**config.mk**
```make
export PLATFORM = ihp-sg13g2
export DESIGN_NAME = uart_cfg_sequencer
export DESIGN_NICKNAME = d
export VERILOG_FILES = /design/src/rtl/uart_cfg_sequencer_pkg.sv /design/src/rtl/uart_cfg_sequencer.sv
export SDC_FILE = /design/constraint.sdc
export NUM_CORES = 1
export LEC_CHECK = 0
export BUFFER_PORTS_ARGS = -buffer_cell sg13g2_buf_2
export CAP_MARGIN = 20
export CORE_MARGIN = 18
export CORE_UTILIZATION = 47
export DETAILED_ROUTE_END_ITERATION = 12
export PLACE_DENSITY = 0.89
export SETUP_SLACK_MARGIN = 0.02
export SYNTH_ARGS = -nofsm -noshare
export SYNTH_HDL_FRONTEND = slang
export SYNTH_SLANG_ARGS = --single-unit
```
**constraint.sdc**
```tcl
create_clock -name clk_i -period 1.05 [get_ports clk_i]
set_input_delay 0.21 -clock clk_i [delete_from_list [all_inputs] [get_ports clk_i]]
set_output_delay 0.21 -clock clk_i [all_outputs]
set_load 0.02 [all_outputs]
```
**src/rtl/uart_cfg_sequencer_pkg.sv**
```systemverilog
// Shared definitions for the UART configuration sequencer: register map,
// config-word field positions, command encodings, AXI encodings and FSM states.
package uart_cfg_sequencer_pkg;

  localparam logic [31:0] FIFO_TX    = 32'h0000_0000;
  localparam logic [31:0] FIFO_RX    = 32'h0000_0004;
  localparam logic [31:0] COM_CONFIG = 32'h0000_0008;
  localparam logic [31:0] IRQ        = 32'h0000_000C;

  localparam int CFG_BAUD_LSB   = 0;
  localparam int CFG_BAUD_MSB   = 15;
  localparam int CFG_NBITS_LSB  = 16;
  localparam int CFG_NBITS_MSB  = 19;
  localparam int CFG_RX_EN      = 20;
  localparam int CFG_TX_EN      = 21;
  localparam int CFG_RX_IRQ_EN  = 22;
  localparam int CFG_TX_IRQ_EN  = 23;
  localparam int FIFO_EMPTY_BIT = 1;

  localparam logic [1:0] AXI_BURST_INCR = 2'b01;
  localparam logic [1:0] AXI_RESP_OKAY  = 2'b00;

  typedef enum logic [2:0] {
    OP_READ_CFG          = 3'd0,
    OP_SET_BAUD          = 3'd1,
    OP_SET_NBITS         = 3'd2,
    OP_SET_FLAGS         = 3'd3,
    OP_WAIT_TX_EMPTY     = 3'd4,
    OP_WAIT_RX_NOT_EMPTY = 3'd5
  } cmd_op_e;

  localparam logic [2:0] OP_LAST_LEGAL = 3'd5;

  typedef enum logic [2:0] {
    ST_IDLE,
    ST_RADDR,
    ST_RDATA,
    ST_MODIFY,
    ST_WRITE,
    ST_WRESP,
    ST_GAP,
    ST_DONE
  } state_e;

  function automatic logic [31:0] op_read_addr(input cmd_op_e op);
    case (op)
      OP_WAIT_TX_EMPTY:     return FIFO_TX;
      OP_WAIT_RX_NOT_EMPTY: return FIFO_RX;
      default:              return COM_CONFIG;
    endcase
  endfunction

  // Flags use arg[3:0] as a per-bit write mask and arg[7:4] as the new values.
  function automatic logic [31:0] cfg_modify(input logic [31:0] old_cfg,
                                             input cmd_op_e     op,
                                             input logic [15:0] arg);
    logic [31:0] res;
    res = old_cfg;
    case (op)
      OP_SET_BAUD:  res[CFG_BAUD_MSB:CFG_BAUD_LSB] = arg;
      OP_SET_NBITS: res[CFG_NBITS_MSB:CFG_NBITS_LSB] = arg[3:0];
      OP_SET_FLAGS: res[CFG_TX_IRQ_EN:CFG_RX_EN] =
                      (old_cfg[CFG_TX_IRQ_EN:CFG_RX_EN] & ~arg[3:0]) | (arg[7:4] & arg[3:0]);
      default: ;
    endcase
    return res;
  endfunction

endpackage

```
**src/rtl/uart_cfg_sequencer.sv**
```systemverilog
// AXI4 master that turns single-word commands into read-modify-write or
// status-polling sequences on the UART register map.
module uart_cfg_sequencer
  import uart_cfg_sequencer_pkg::*;
#(
  parameter int POLL_GAP = 16,
  parameter int POLL_MAX = 1024
) (
  input  logic        clk_i,
  input  logic        rst_i,
  input  logic        cmd_valid_i,
  output logic        cmd_ready_o,
  input  logic [2:0]  cmd_op_i,
  input  logic [15:0] cmd_arg_i,
  output logic        done_o,
  output logic        done_err_o,
  output logic [31:0] rd_data_o,
  output logic [31:0] aw_add_o,
  output logic [7:0]  aw_len_o,
  output logic [1:0]  aw_burst_o,
  output logic        aw_valid_o,
  input  logic        aw_ready_i,
  output logic [31:0] w_data_o,
  output logic [3:0]  w_strb_o,
  output logic        w_last_o,
  output logic        w_valid_o,
  input  logic        w_ready_i,
  input  logic [1:0]  b_response_i,
  input  logic        b_valid_i,
  output logic        b_ready_o,
  output logic [31:0] ar_add_o,
  output logic [7:0]  ar_len_o,
  output logic [1:0]  ar_burst_o,
  output logic        ar_valid_o,
  input  logic        ar_ready_i,
  input  logic [31:0] r_data_i,
  input  logic [1:0]  r_resp_i,
  input  logic        r_last_i,
  input  logic        r_valid_i,
  output logic        r_ready_o
);

  localparam int PCW = $clog2(POLL_MAX + 1);
  localparam int GCW = $clog2(POLL_GAP + 1);

  state_e         state_q;
  cmd_op_e        op_q;
  logic [15:0]    arg_q;
  logic           err_q;
  logic [PCW-1:0] poll_cnt_q;
  logic [PCW-1:0] poll_cnt_d;
  logic [GCW-1:0] gap_cnt_q;
  logic           cmd_ready_q;
  logic           done_q;
  logic           done_err_q;
  logic [31:0]    rd_data_q;
  logic [31:0]    aw_add_q;
  logic           aw_valid_q;
  logic [31:0]    w_data_q;
  logic           w_valid_q;
  logic           b_ready_q;
  logic [31:0]    ar_add_q;
  logic           ar_valid_q;
  logic           r_ready_q;
  logic           poll_met;
  logic           aw_done;
  logic           w_done;
  logic           unused_r_last;

  // Single-beat reads: the last flag carries no information.
  assign unused_r_last = r_last_i;

  assign poll_cnt_d = poll_cnt_q + PCW'(1);
  assign poll_met   = (op_q == OP_WAIT_TX_EMPTY) ? r_data_i[FIFO_EMPTY_BIT]
                                                 : !r_data_i[FIFO_EMPTY_BIT];
  assign aw_done    = !aw_valid_q || aw_ready_i;
  assign w_done     = !w_valid_q || w_ready_i;

  always_ff @(posedge clk_i) begin
    if (rst_i) begin
      state_q     <= ST_IDLE;
      op_q        <= OP_READ_CFG;
      arg_q       <= '0;
      err_q       <= 1'b0;
      poll_cnt_q  <= '0;
      gap_cnt_q   <= '0;
      cmd_ready_q <= 1'b0;
      done_q      <= 1'b0;
      done_err_q  <= 1'b0;
      rd_data_q   <= '0;
      aw_add_q    <= '0;
      aw_valid_q  <= 1'b0;
      w_data_q    <= '0;
      w_valid_q   <= 1'b0;
      b_ready_q   <= 1'b0;
      ar_add_q    <= '0;
      ar_valid_q  <= 1'b0;
      r_ready_q   <= 1'b0;
    end else begin
      done_q     <= 1'b0;
      done_err_q <= 1'b0;
      case (state_q)
        ST_IDLE: begin
          cmd_ready_q <= 1'b1;
          if (cmd_valid_i && cmd_ready_q) begin
            cmd_ready_q <= 1'b0;
            arg_q       <= cmd_arg_i;
            err_q       <= 1'b0;
            poll_cnt_q  <= '0;
            if (cmd_op_i > OP_LAST_LEGAL) begin
              err_q      <= 1'b1;
              done_q     <= 1'b1;
              done_err_q <= 1'b1;
              state_q    <= ST_DONE;
            end else begin
              op_q       <= cmd_op_e'(cmd_op_i);
              ar_add_q   <= op_read_addr(cmd_op_e'(cmd_op_i));
              ar_valid_q <= 1'b1;
              state_q    <= ST_RADDR;
            end
          end
        end
        ST_RADDR: begin
          if (ar_ready_i) begin
            ar_valid_q <= 1'b0;
            r_ready_q  <= 1'b1;
            state_q    <= ST_RDATA;
          end
        end
        ST_RDATA: begin
          if (r_valid_i) begin
            r_ready_q <= 1'b0;
            rd_data_q <= r_data_i;
            if (r_resp_i != AXI_RESP_OKAY) begin
              err_q      <= 1'b1;
              done_q     <= 1'b1;
              done_err_q <= 1'b1;
              state_q    <= ST_DONE;
            end else begin
              case (op_q)
                OP_READ_CFG: begin
                  done_q  <= 1'b1;
                  state_q <= ST_DONE;
                end
                OP_SET_BAUD, OP_SET_NBITS, OP_SET_FLAGS: state_q <= ST_MODIFY;
                default: begin
                  poll_cnt_q <= poll_cnt_d;
                  if (poll_met) begin
                    done_q  <= 1'b1;
                    state_q <= ST_DONE;
                  end else if (poll_cnt_d >= PCW'(POLL_MAX)) begin
                    err_q      <= 1'b1;
                    done_q     <= 1'b1;
                    done_err_q <= 1'b1;
                    state_q    <= ST_DONE;
                  end else begin
                    gap_cnt_q <= '0;
                    state_q   <= ST_GAP;
                  end
                end
              endcase
            end
          end
        end
        ST_MODIFY: begin
          w_data_q   <= cfg_modify(rd_data_q, op_q, arg_q);
          aw_add_q   <= COM_CONFIG;
          aw_valid_q <= 1'b1;
          w_valid_q  <= 1'b1;
          state_q    <= ST_WRITE;
        end
        ST_WRITE: begin
          // Address and data channels complete independently, in either order.
          if (aw_ready_i) aw_valid_q <= 1'b0;
          if (w_ready_i)  w_valid_q  <= 1'b0;
          if (aw_done && w_done) begin
            b_ready_q <= 1'b1;
            state_q   <= ST_WRESP;
          end
        end
        ST_WRESP: begin
          if (b_valid_i) begin
            b_ready_q  <= 1'b0;
            done_q     <= 1'b1;
            done_err_q <= err_q || (b_response_i != AXI_RESP_OKAY);
            state_q    <= ST_DONE;
          end
        end
        ST_GAP: begin
          if (gap_cnt_q == GCW'(POLL_GAP - 1)) begin
            ar_valid_q <= 1'b1;
            state_q    <= ST_RADDR;
          end else begin
            gap_cnt_q <= gap_cnt_q + GCW'(1);
          end
        end
        ST_DONE: begin
          cmd_ready_q <= 1'b1;
          state_q     <= ST_IDLE;
        end
        default: state_q <= ST_IDLE;
      endcase
    end
  end

  assign cmd_ready_o = cmd_ready_q;
  assign done_o      = done_q;
  assign done_err_o  = done_err_q;
  assign rd_data_o   = rd_data_q;
  assign aw_add_o    = aw_add_q;
  assign aw_len_o    = 8'd0;
  assign aw_burst_o  = AXI_BURST_INCR;
  assign aw_valid_o  = aw_valid_q;
  assign w_data_o    = w_data_q;
  assign w_strb_o    = 4'hF;
  assign w_last_o    = w_valid_q;
  assign w_valid_o   = w_valid_q;
  assign b_ready_o   = b_ready_q;
  assign ar_add_o    = ar_add_q;
  assign ar_len_o    = 8'd0;
  assign ar_burst_o  = AXI_BURST_INCR;
  assign ar_valid_o  = ar_valid_q;
  assign r_ready_o   = r_ready_q;

endmodule
```
=== Yosys cells after proc, flatten, opt, wreduce, memory -nomap -nowiden ===
Cells that the tools add are included.
Widths: inputs -> output; s select.

* Bits in registers: 144
* Bits in latches: 0
* Memory bits (writable): 0
* Bits in read-only memories: 0
* Bits of input ports: 64
* Output and inout bits: 161
* Memories: 0

* Add/subtract/negate cells: 2
* Multipliers: 0
* Divide/modulo/power cells: 0
* Magnitude comparators: 2
* Equal/unequal tests: 31
* Shift operators: 0
* Multiplexer cells: 68
* Bitwise gates (word level): 5
* Reduce and logical (&&, ||, !) cells: 33

{| class="wikitable"
|+ Operators by type and width
! cell !! count
|-
| $mux 11 || 4
|-
| $mux 1 || 32
|-
| $mux 5 || 6
|-
| $ne 2x2->1 const B || 14
|-
| $mux 3 || 8
|-
| $pmux 3 s8 || 1
|-
| $pmux 11 s2 || 1
|-
| $eq 3x3->1 const B || 7
|-
| $mux 16 || 1
|-
| $reduce_bool 2->1 || 8
|-
| $pmux 1 s2 || 7
|-
| $eq 3x2->1 const B || 4
|-
| $reduce_and 6->1 || 2
|-
| $add 11x1->11 const B || 1
|-
| $ge 11x11->1 const B || 1
|-
| $pmux 5 s2 || 1
|-
| $reduce_and 5->1 || 2
|-
| $ne 3x3->1 const B || 3
|-
| $pmux 1 s3 || 3
|-
| $reduce_and 3->1 || 3
|-
| $and 4x4->4 || 2
|-
| $mux 4 || 2
|-
| $pmux 4 s2 || 1
|-
| $reduce_and 2->1 || 4
|-
| other kinds (16) || 23
|}

=== Longest topological paths before layout ===
Gate-level depths: netlist of the first run.

* Depth in word-level cells: 8
* Mapped depth: 9
* Mapped depth without buffers: 5

=== Worst setup path before layout of the first run ===
OpenSTA, ideal clock, no wires.

* Path kind: flip-flop to flip-flop
* Start: register poll_cnt_q[4]
* End: register gap_cnt_q[4]
* Arrival: 1.008 ns
* Setup slack: -0.091 ns
* Cell stages (with the launch flop): 6
* Path through: dfrbpq_1 > nand4_1 > nor4_2 > xor2_1 > o21ai_1 > a21oi_1

* Longest elaborated chain between the ends: 4

{| class="wikitable"
|+ RTL lines
! element !! RTL line !! RTL
|-
| start, declared || uart_cfg_sequencer.sv:50 || <nowiki>logic [PCW-1:0] poll_cnt_q;</nowiki>
|-
| start signal, assigned || uart_cfg_sequencer.sv:147 || <nowiki>poll_cnt_q <= poll_cnt_d;</nowiki>
|-
| $add 11x1->11 || uart_cfg_sequencer.sv:73 || <nowiki>assign poll_cnt_d = poll_cnt_q + PCW'(1);</nowiki>
|-
| $ge 11x11->1 || uart_cfg_sequencer.sv:151 || <nowiki>end else if (poll_cnt_d >= PCW'(POLL_MAX)) begin</nowiki>
|-
| $ne 2x2->1 (no line) || -- ||
|-
| $reduce_and 7->1 (no line) || -- ||
|-
| end signal, assigned || uart_cfg_sequencer.sv:194 || <nowiki>gap_cnt_q <= gap_cnt_q + GCW'(1);</nowiki>
|-
| end, declared || uart_cfg_sequencer.sv:52 || <nowiki>logic [GCW-1:0] gap_cnt_q;</nowiki>
|}

No other way between the ends.
A chain may end at the register's enable or synchronous reset.

=== Worst setup path after layout of the first run ===
* Start: register poll_cnt_q[6]
* End: register err_q

* Longest elaborated chain between the ends: 4

{| class="wikitable"
|+ RTL lines
! element !! RTL line !! RTL
|-
| $add 11x1->11 || uart_cfg_sequencer.sv:73 ||
|-
| $ge 11x11->1 || uart_cfg_sequencer.sv:151 ||
|-
| $ne 3x3->1 (no line) || -- ||
|-
| $reduce_and 6->1 (no line) || -- ||
|-
| end signal, assigned || uart_cfg_sequencer.sv:84 || <nowiki>err_q <= 1'b0;</nowiki>
|-
| end signal, assigned || uart_cfg_sequencer.sv:108 || <nowiki>err_q <= 1'b0;</nowiki>
|-
| end signal, assigned || uart_cfg_sequencer.sv:152 || <nowiki>err_q <= 1'b1;</nowiki>
|-
| end, declared || uart_cfg_sequencer.sv:49 || <nowiki>logic err_q;</nowiki>
|}

No other way between the ends.

==> impl_metrics.tcl, run 1 <==
set metrics [dict create \
    power_mw 16.5 \
    taps 0 \
    metal3_usage_pct 15.0 \
    min_to "arg_q[15]" \
    htreeDepth 5 \
    avgSynthCellArea_sq_um 14.9 \
    hp-class "in2reg" \
    yosysWarnings 1 \
    drv_fanout 1 \
    first_global_vias 6049 \
    drcViolationCount 0 \
    fmax_mhz 800 \
    p_per_area_nw_per_um2 951 \
    clockBufferDepth 3 \
    placed_area_sq_um 13800 \
    status "finished, violations left" \
    fillers 852 \
    wl_metal3_microns 13000 \
    reg2regPathDepth 7 \
    synth_area_sq_um 10900 \
    clock-sinks 114 \
    layout-drive-gt1-share_pct 36.5 \
    num_vias 6679 \
    gr-total-overflow 0 \
    final_nets 1223 \
    r2r_start "poll_cnt_q[6]" \
    cp_cell_sequence "nand4_1 -> nor4_2 -> xor2_1 -> buf_2 -> buf_1 -> nand2_1 -> a21oi_1" \
    path_clk_slew_ps 20 \
    cts_buffers 49 \
    grt_pass1_wl_microns 43300 \
    dp.cells 1061 \
    die_y_microns 189 \
    cp-start-kind "register" \
    fp.dieArea_sq_um 35600 \
    use_metal4_pct 0.714 \
    via_per_inst 5.70 \
    metal2_usage_pct 28.6 \
    worstMarginPinSlew_ps 260 \
    crit_type "reg2reg" \
    synthCells 736 \
    rows 40 \
    period_minus_slack_ps 1250 \
    final_hold_viol_count 0 \
    slowest_delay_ps 210 \
    postRouteAntennaNets 0 \
    instances_no_fill 1171 \
    fp.dieW_microns 189 \
    ir_drop_mv 12.2 \
    firstDrtPassIters 5 \
    setup_violations 106 \
    core_sq_um 23000 \
    worstSetupEndpointType "register" \
    hold_start "cmd_arg_i[15]" \
    grt_use_total_pct 10.6 \
    maxCapViolations 0 \
    leakage_nw 527 \
    synthFlopType "dfrbpq_1" \
    synthDistinctLibCells 32 \
    io_pins 225 \
    r2r-end "err_q" \
    worst_slack_ps -200 \
    design_area_sq_um 17400 \
    place_congestion 0.564 \
    diodes 0 \
    violations "max-fanout violations, negative setup slack" \
    grt_max_degree 17 \
    antenna_found_initial 0 \
    drt-initial-drc-count 602 \
    critical_path.slowest_cell "xor2_1" \
    ys_seq_area_share_pct 51.0 \
    area_growth_syn_to_layout_pct 58.8 \
    root_buffer "buf_8" \
    dp_hpwl_microns 21000 \
    fin_crit_sh_pct 119 \
    r2r_setup_slack_ps -200 \
    slew_violations 0 \
    wl_metal2_microns 18800 \
    initial_core_util_pct 47.6 \
    fin_setup_tns_ps -6160 \
    cts_tree "built" \
    wl_per_cell_microns 30.0 \
    wl_metal4_microns 3290 \
    ys_ff_latch 114 \
    grt_setup_unrepaired "yes" \
    drt_wl_total_microns 35100 \
    arrival_ps 1480 \
    grt_most_used_layer "Metal2" \
    finClkSkew_ps 37.2 \
    max_slew_margin_pct 89.6 \
    io_buffers 138 \
    worstPathRequired_ps 1280 \
    clk_latency_ps 380 \
    whs_ps 8.35 \
    critPathMaxFanout 4 \
    holdPathStages 3 \
]
==> final cells by class <==
type / count / area (sq um) / area share, %
sequential: 114 / 5600 / 32.2
multi-input combinational: 465 / 4960 / 28.5
timing repair buffer: 309 / 3680 / 21.2
clock buffer: 49 / 1500 / 8.65
tie: 199 / 1440 / 8.31
inverter: 21 / 120 / 0.689
clock inverter: 14 / 76.2 / 0.438
==> per-layer routing <==
layer   up-vias  part of all wire, %
Metal1     3110                    -
Metal2     3146                   54
Metal3      421                   37
Metal4        2                  9.4
Metal5        -                0.011
==> worst max path at each step <==
stage             startpoint           end
6_report       poll_cnt_q[6]         err_q
5_1_grt           state_q[0]   ar_add_o[3]
4_1_cts        poll_cnt_q[6]         err_q
3_5_place_dp     cmd_valid_i      arg_q[0]
3_3_place_gp     cmd_valid_i      arg_q[1]
2_1_floorplan  poll_cnt_q[3]  gap_cnt_q[0]
==> repair_timing <==
| action | in CTS | in global routing |
|---|---|---|
| gates resized for setup | 41 | 209 |
| endpoints found under the setup margin | 104 | 100 |
| pin swaps | 19 | 89 |
| hold buffers | 4 | 2 |
| endpoints found under the hold margin | 4 | 2 |
| gates cloned | 0 | 0 |
| setup buffers | 13 | 32 |
==> per-stage QoR <==
stage | utilization (%) | worst slack, ps
2_1_floorplan | - | -54.8
3_3_place_gp | 60.0 | -199
3_5_place_dp | 60.0 | -230
4_1_cts | 68.6 | -58.4
5_1_grt | 75.5 | -311
6_report | 75.5 | -200
==> cells by family after synthesis <==
kind of cell | after synthesis | synth area share, %
AO/OA/AOI/OAI | 135 | 11.7
flip-flops | 114 | 51.0
multiplexers | 25 | 4.14
XOR/XNOR | 2 | 0.265
AND/OR/NAND/NOR | 303 | 22.5
buffers and inverters | 155 | 10.3
other | 2 | 0.133
==> report_power, final <==
group	switching, mW	internal (mW)
registers	0.245	6.42
clock network	1.89	4.55
logic	1.77	1.64
==> state kept, by name, summed over array words and instances (netlist names) <==
register,flops
ar_valid_o,1
aw_valid_o,1
w_last_o,1
r_ready_o,1
aw_add_o,1
ar_add_o,2
cmd_ready_o,1
err_q,1
gap_cnt_q,5
rd_data_o,32
w_data_o,32
b_ready_o,1
poll_cnt_q,11
done_o,1
state_q,3
arg_q,16
done_err_o,1
op_q,3
==> cells in the final DEF, fill, tap and decap left out, drive strengths merged, types with 7 or more instances in the layout <==
cell type and count:
buf 352, o21ai 35, mux2 25, tielo 79, nor3 34, and2 8, dfrbpq 114, a21oi 84
a22oi 7, or3 7, tiehi 120, inv 35, nor2 76, nand2 133, nand3 12
==> cell usage after synthesis (all sizes together), types with 3 or more instances <==
library cell | instances | share of area (%)
nor4 | 6 | 0.70
or3 | 7 | 0.83
nand4 | 5 | 0.50
a221oi | 4 | 0.53
nand3b | 5 | 0.58
mux2 | 25 | 4.1
nand3 | 12 | 0.99
nand2b | 3 | 0.25
buf | 134 | 9.2
a22oi | 7 | 0.69
dfrbpq | 114 | 51
inv | 21 | 1.0
nor2 | 76 | 5.0
a21oi | 84 | 7.0
and2 | 8 | 0.66
o21ai | 35 | 2.9
or2 | 5 | 0.41
nand2 | 133 | 8.8
a21o | 5 | 0.58
nor2b | 6 | 0.50
nor3 | 34 | 2.8
==> worst max-delay path, delay by kind of cell (launching register included) <==
family                    cells  cell delay, ps
and+or+nand+nor               3             450
buffers and inverters         2             220
xor gates and xnor gates      1             210
DFF                           1             180
AOI/OAI and AO/OA             1              60
Note: power is estimated with default switching activity, not from simulation.
==> inputs of run 2 (changes only) <==
--- a/config.mk
+++ b/config.mk
@@ -6,11 +6,12 @@
 export NUM_CORES = 1
 export LEC_CHECK = 0
-export BUFFER_PORTS_ARGS = -buffer_cell sg13g2_buf_2
 export CAP_MARGIN = 20
 export CORE_MARGIN = 18
-export CORE_UTILIZATION = 47
+export CORE_UTILIZATION = 56
 export DETAILED_ROUTE_END_ITERATION = 12
-export PLACE_DENSITY = 0.89
+export DONT_BUFFER_PORTS = 1
+export PLACE_DENSITY = 0.87
 export SETUP_SLACK_MARGIN = 0.02
+export SLEW_MARGIN = 10
 export SYNTH_ARGS = -nofsm -noshare
 export SYNTH_HDL_FRONTEND = slang
==> constraint.sdc (replaced) <==
create_clock -name clk_i -period 1.05 [get_ports clk_i]
set_input_delay 0.2625 -clock clk_i [delete_from_list [all_inputs] [get_ports clk_i]]
set_output_delay 0.2625 -clock clk_i [all_outputs]
set_load 0.02 [all_outputs]
==> impl_metrics.tcl, run 2 (synthesis results as in run 1) <==
set metrics [dict create \
    dp_hpwl_microns 19400 \
    wl_metal2_microns 18300 \
    cp_cell_sequence "nand4_1 -> buf_2 -> nor4_2 -> xor2_1 -> o21ai_1 -> buf_2 -> o21ai_1" \
    die_y_microns 176 \
    firstDrtPassIters 5 \
    fp.dieArea_sq_um 30900 \
    wl_per_cell_microns 34.2 \
    final_hold_viol_count 30 \
    io_pins 225 \
    layout-drive-gt1-share_pct 29.5 \
    setup_violations 38 \
    hp-class "in2reg" \
    initial_core_util_pct 57.8 \
    max_slew_margin_pct 91.0 \
    cp.depth 7 \
    maxCapViolations 0 \
    fp.dieW_microns 176 \
    wl_metal4_microns 4040 \
    status "finished, violations left" \
    final_nets 1075 \
    htreeDepth 5 \
    wl_metal3_microns 12600 \
    worst_slack_ps -352 \
    grt_most_used_layer "Metal2" \
    r2r-end "gap_cnt_q[3]" \
    critical_path.slowest_cell "xor2_1" \
    worstMarginPinSlew_ps 224 \
    timing.critical_path.buf_inv 2 \
    crit_family "simple AND/OR/NAND/NOR gates" \
    reg2regPathDepth 7 \
    r2r_start "poll_cnt_q[4]" \
    diodes 0 \
    grt_pass1_wl_microns 41700 \
    ir_drop_mv 15.2 \
    first_global_vias 5490 \
    period_minus_slack_ps 1400 \
    worstSetupEndpointType "register" \
    worstPathRequired_ps 1250 \
    io_buffers 0 \
    grt_setup_unrepaired "yes" \
    drt_wl_total_microns 35000 \
    area_growth_syn_to_layout_pct 48.4 \
    critPathMaxFanout 5 \
    root_buffer "buf_8" \
    drv_fanout 1 \
    place_congestion 0.500 \
    gr-total-overflow 0 \
    drcViolationCount 0 \
    grt_max_degree 102 \
    dp.cells 902 \
    instances_no_fill 1023 \
    clock-sinks 114 \
    holdPathStages 1 \
    grt_use_total_pct 12.0 \
    slew_violations 0 \
    hold_start "rst_i" \
    cp-start-kind "register" \
    crit_type "reg2reg" \
    leakage_nw 344 \
    use_metal4_pct 0 \
    core_sq_um 18900 \
    slowest_delay_ps 250 \
    layout_common_cells "120 x tiehi, 106 x dfrbpq_1, 79 x tielo" \
    clockBufferDepth 3 \
    rows 36 \
    path_clk_slew_ps 30 \
    taps 0 \
    cts_buffers 49 \
    num_vias 6282 \
    p_per_area_nw_per_um2 992 \
    r2r_setup_slack_ps -350 \
    metal2_usage_pct 33.2 \
    arrival_ps 1610 \
    final_common_cell "tiehi" \
    antenna_found_initial 0 \
    drt-initial-drc-count 518 \
    clk_latency_ps 370 \
    cts_tree "built" \
    postRouteAntennaNets 0 \
    violations "negative hold slack, max-fanout violations, negative setup slack" \
    metal3_usage_pct 16.6 \
    via_per_inst 6.14 \
    fmax_mhz 713 \
    finClkSkew_ps 9.83 \
    whs_ps -25.4 \
    min_to "rd_data_o[12]" \
    fin_crit_sh_pct 134 \
]
## run 2: cell type report
| class | count | area (sq um) |
|---|---|---|
| sequential | 114 | 5600 |
| fill | 534 | 2700 |
| clock buffer | 49 | 1500 |
| tie | 199 | 1440 |
| timing repair buffer | 161 | 2480 |
| clock inverter | 14 | 76.2 |
| multi-input combinational | 465 | 5020 |
| inverter | 21 | 116 |
## run 2: worst register-to-register path: cells and delay by family (launching register included)
family,cells,stage delay [ps]
AND/OR/NAND/NOR,2,300
AO/OA/AOI/OAI,2,260
buffers and inverters,2,250
XOR/XNOR,1,250
flip-flops,1,180
## run 2: timing repair
item,CTS,global route
hold buffers,15,15
endpoints found under the hold margin,17,15
pin swaps,23,98
gates resized for setup,43,207
endpoints found under the setup margin,106,110
setup buffers,14,17
## run 2: worst max path at each step
stage | slack [ps] | endpoint | from
after floorplan | -50 | gap_cnt_q[0] | poll_cnt_q[3]
after global placement | -150 | gap_cnt_q[4] | poll_cnt_q[6]
after detailed placement | -200 | gap_cnt_q[0] | poll_cnt_q[5]
after CTS | -120 | gap_cnt_q[3] | poll_cnt_q[5]
after global routing | -400 | gap_cnt_q[3] | poll_cnt_q[4]
final | -350 | gap_cnt_q[3] | poll_cnt_q[4]
## run 2: metal layers
layer   up-vias  part of all wire [%]
Metal3      499                    36
Metal1     2825                     -
Metal4        6                    12
Metal2     2952                    52
Metal5        -                 0.074
## run 2: report_power, final
part           total, mW  internal [mW]  switching, mW
combinational       2.79           1.30           1.49
sequential          6.83           6.42          0.402
clock               6.50           4.55           1.95
## run 2: metrics by stage
| stage | power (mW) | util, % | cell area, sq um | setup slack [ps] | setup TNS, ps |
|---|---|---|---|---|---|
| 6_report | 16.1 | 85.7 | 16200 | -352 | -4170 |
| 3_3_place_gp | 8.48 | 65.5 | 12400 | -147 | -2320 |
| 2_1_floorplan | 7.99 | - | 12400 | -54.8 | -249 |
| 4_1_cts | 15.1 | 77.0 | 14600 | -125 | -998 |
| 5_1_grt | 16.5 | 85.7 | 16200 | -403 | -8040 |
| 3_5_place_dp | 8.53 | 65.5 | 12400 | -204 | -3900 |
==> inputs of run 3 (changes only) <==
Settings changed: ABC_AREA from default to 1, PLACE_DENSITY 0.87 to 0.88.
==> impl_metrics.tcl, run 3 <==
set metrics [dict create \
    final_common_cell "tiehi" \
    ys_seq_area_share_pct 53.4 \
    cts_buffers 49 \
    whs_ps 28.2 \
    worstSetupEndpointType "register" \
    io_pins 225 \
    grt_max_degree 17 \
    slew_violations 0 \
    antenna_found_initial 0 \
    worstPathRequired_ps 1350 \
    yosysWarnings 1 \
    maxCapViolations 0 \
    period_minus_slack_ps 1380 \
    grt_use_total_pct 15.0 \
    clockBufferDepth 3 \
    hp-class "in2reg" \
    setup_violations 113 \
    final_util_pct 85.5 \
    p_int_mw 10.6 \
    drt-initial-drc-count 1045 \
    num_vias 7215 \
    rows 35 \
    layout_common_cells "120 x tiehi, 103 x a21oi_1, 97 x dfrbpq_1" \
    min_to "b_ready_o" \
    synth_top_area_cell "dfrbpq_1" \
    r2r-end "poll_cnt_q[6]" \
    postRouteAntennaNets 0 \
    violations "max-fanout violations, negative setup slack" \
    switching_share_pct 28.6 \
    cts_tree "built" \
    die_y_microns 173 \
    switchingPower_mw 4.25 \
    yosysMostFrequentCell "a21oi_1" \
    core_sq_um 18000 \
    taps 0 \
    final_hold_viol_count 0 \
    htreeDepth 5 \
    holdPathStages 3 \
    leakage_nw 339 \
    ys_top_cells_by_count "126 x a21oi_1, 114 x dfrbpq_1, 111 x buf_1" \
    fmax_mhz 723 \
    fp.dieArea_sq_um 29800 \
    initial_core_util_pct 57.9 \
    critPathMaxFanout 4 \
    drt_wl_total_microns 40900 \
    dp_hpwl_microns 18500 \
    synth.area.top_cells "dfrbpq_1 53%, a21oi_1 11%, buf_1 7.7%" \
    firstDrtPassIters 5 \
    p_clk_share_pct 26.6 \
    worst_slack_ps -333 \
    first_global_vias 6279 \
    cp-start-kind "register" \
    gr-total-overflow 0 \
    fp.dieW_microns 173 \
    synth_area_sq_um 10500 \
    drv_fanout 1 \
    synthDistinctLibCells 25 \
    hold_start "b_valid_i" \
    via_per_inst 6.72 \
    synth.top_cell.area_share_pct 53.4 \
    status "finished, violations left" \
    arrival_ps 1680 \
    power_frac_comb_pct 23.2 \
    place_congestion 0.582 \
    drcViolationCount 0 \
    critPathLaunch "state_q[0]" \
    ys_ff_latch 114 \
    ir_drop_mv 13.2 \
    worstMarginPinSlew_ps 251 \
    avgSynthCellArea_sq_um 14.6 \
    wl_per_cell_microns 38.1 \
    reg2regPathDepth 11 \
    path_clk_slew_ps 40 \
    clk_latency_ps 440 \
    layout-drive-gt1-share_pct 23.6 \
    io_buffers 0 \
    fin_crit_sh_pct 132 \
    finClkSkew_ps 13.2 \
    synthCells 716 \
    final_nets 1125 \
    root_buffer "buf_4" \
    grt_pass1_wl_microns 48700 \
    pwr-share-seq_pct 50.1 \
    grt_setup_unrepaired "yes" \
    r2r_setup_slack_ps -330 \
    crit_type "reg2reg" \
    max_slew_margin_pct 90.0 \
    r2r_start "state_q[0]" \
    synthFlopType "dfrbpq_1" \
    area_growth_syn_to_layout_pct 47.6 \
    clock-sinks 114 \
    diodes 0 \
    p_per_area_nw_per_um2 964 \
]
-- run 3: cell types whose count changed in the layout (fill, tap and decap cells not counted), sizes merged, moves of 7 or more --
cell         previous run  this run
o21ai                  35        88
nor2                   76        27
nand2                 133        89
a21oi                  84       126
nand3                  12        21
inv                    35        97
mux2                   25         0
buf                   180       215
nor3                   34        16
or3                     7         0
dlygate4sd3            30        51
-- run 3: critical path, stage by stage (launching register included) --
cell and delay, ps:
dfrbpq_2 220, nor2_2 110, nand2_2 80, inv_2 50, nand2_2 70, nand2_2 60
nand2_2 100, nor2_2 130, inv_4 70, nor3_2 160, nor2_2 90, nor3_2 100
-- run 3: cell type report --
type / count / area (sq um)
Multi-Input combinational cell: 397 / 3830
Sequential cell: 114 / 5620
Fill cell: 412 / 2610
Tie cell: 199 / 1440
Clock inverter: 14 / 76.2
Clock buffer: 49 / 856
Timing Repair Buffer: 217 / 3110
Inverter: 83 / 492
-- run 3: worst max-delay path by stage --
stage                               end  slack, ps  cells after the start
after global routing      poll_cnt_q[4]       -350                     12
after CTS                 poll_cnt_q[5]        -70                     10
after floorplan           poll_cnt_q[6]        -30                     12
final                     poll_cnt_q[6]       -330                     11
after detailed placement  poll_cnt_q[5]        -80                      9
after global placement    poll_cnt_q[6]        -40                      9
-- run 3: cell families (layout without fill, tap and decap cells) --
logic type	Yosys count	after routing	share of synthesized area, %
AO/OA/AOI/OAI	216	216	18.8
buffers and inverters	203	363	13.0
AND/OR/NAND/NOR	180	180	14.5
flip-flops	114	114	53.4
other	2	199	0.139
XOR/XNOR	1	1	0.139
-- run 3: power by group through the flow --
stage	sequential [mW]	combinational (mW)	clock, mW
CTS	7.38	2.35	3.69
global placement	7.42	1.76	0
detailed placement	7.45	1.82	0
finish	7.45	3.45	3.96
floorplan	7.30	1.35	0
global route	7.50	3.61	4.13
-- run 3: metal layers --
metal   vias to the layer above  routed length, microns  global-route usage [%]
Metal5                        -                     144                       0
Metal4                       35                    7680                    3.29
Metal3                      927                   15300                    19.7
Metal2                     3397                   17700                    39.6
Metal1                     2856                       -                       -
-- run 3: per-stage QoR --
step	power (mW)	setup WS [ps]	instances	setup TNS, ps	cell area (sq um)
4_1_cts	13.4	-74.9	1042	-1020	14300
2_1_floorplan	8.65	-30.3	913	-44.1	11900
5_1_grt	15.2	-354	1073	-21140	15400
6_report	14.9	-333	1073	-16860	15400
3_5_place_dp	9.27	-81.4	904	-1530	12000
3_3_place_gp	9.18	-40.7	902	-247	11900
-- run 3: timing repair --
action | 4_1_cts | 5_1_grt
setup endpoints to repair | 80 | 119
resized for setup | 77 | 129
endpoints found under the hold margin | 62 | 2
setup buffers | 26 | 33
pin swaps | 27 | 46
hold buffers | 49 | 2
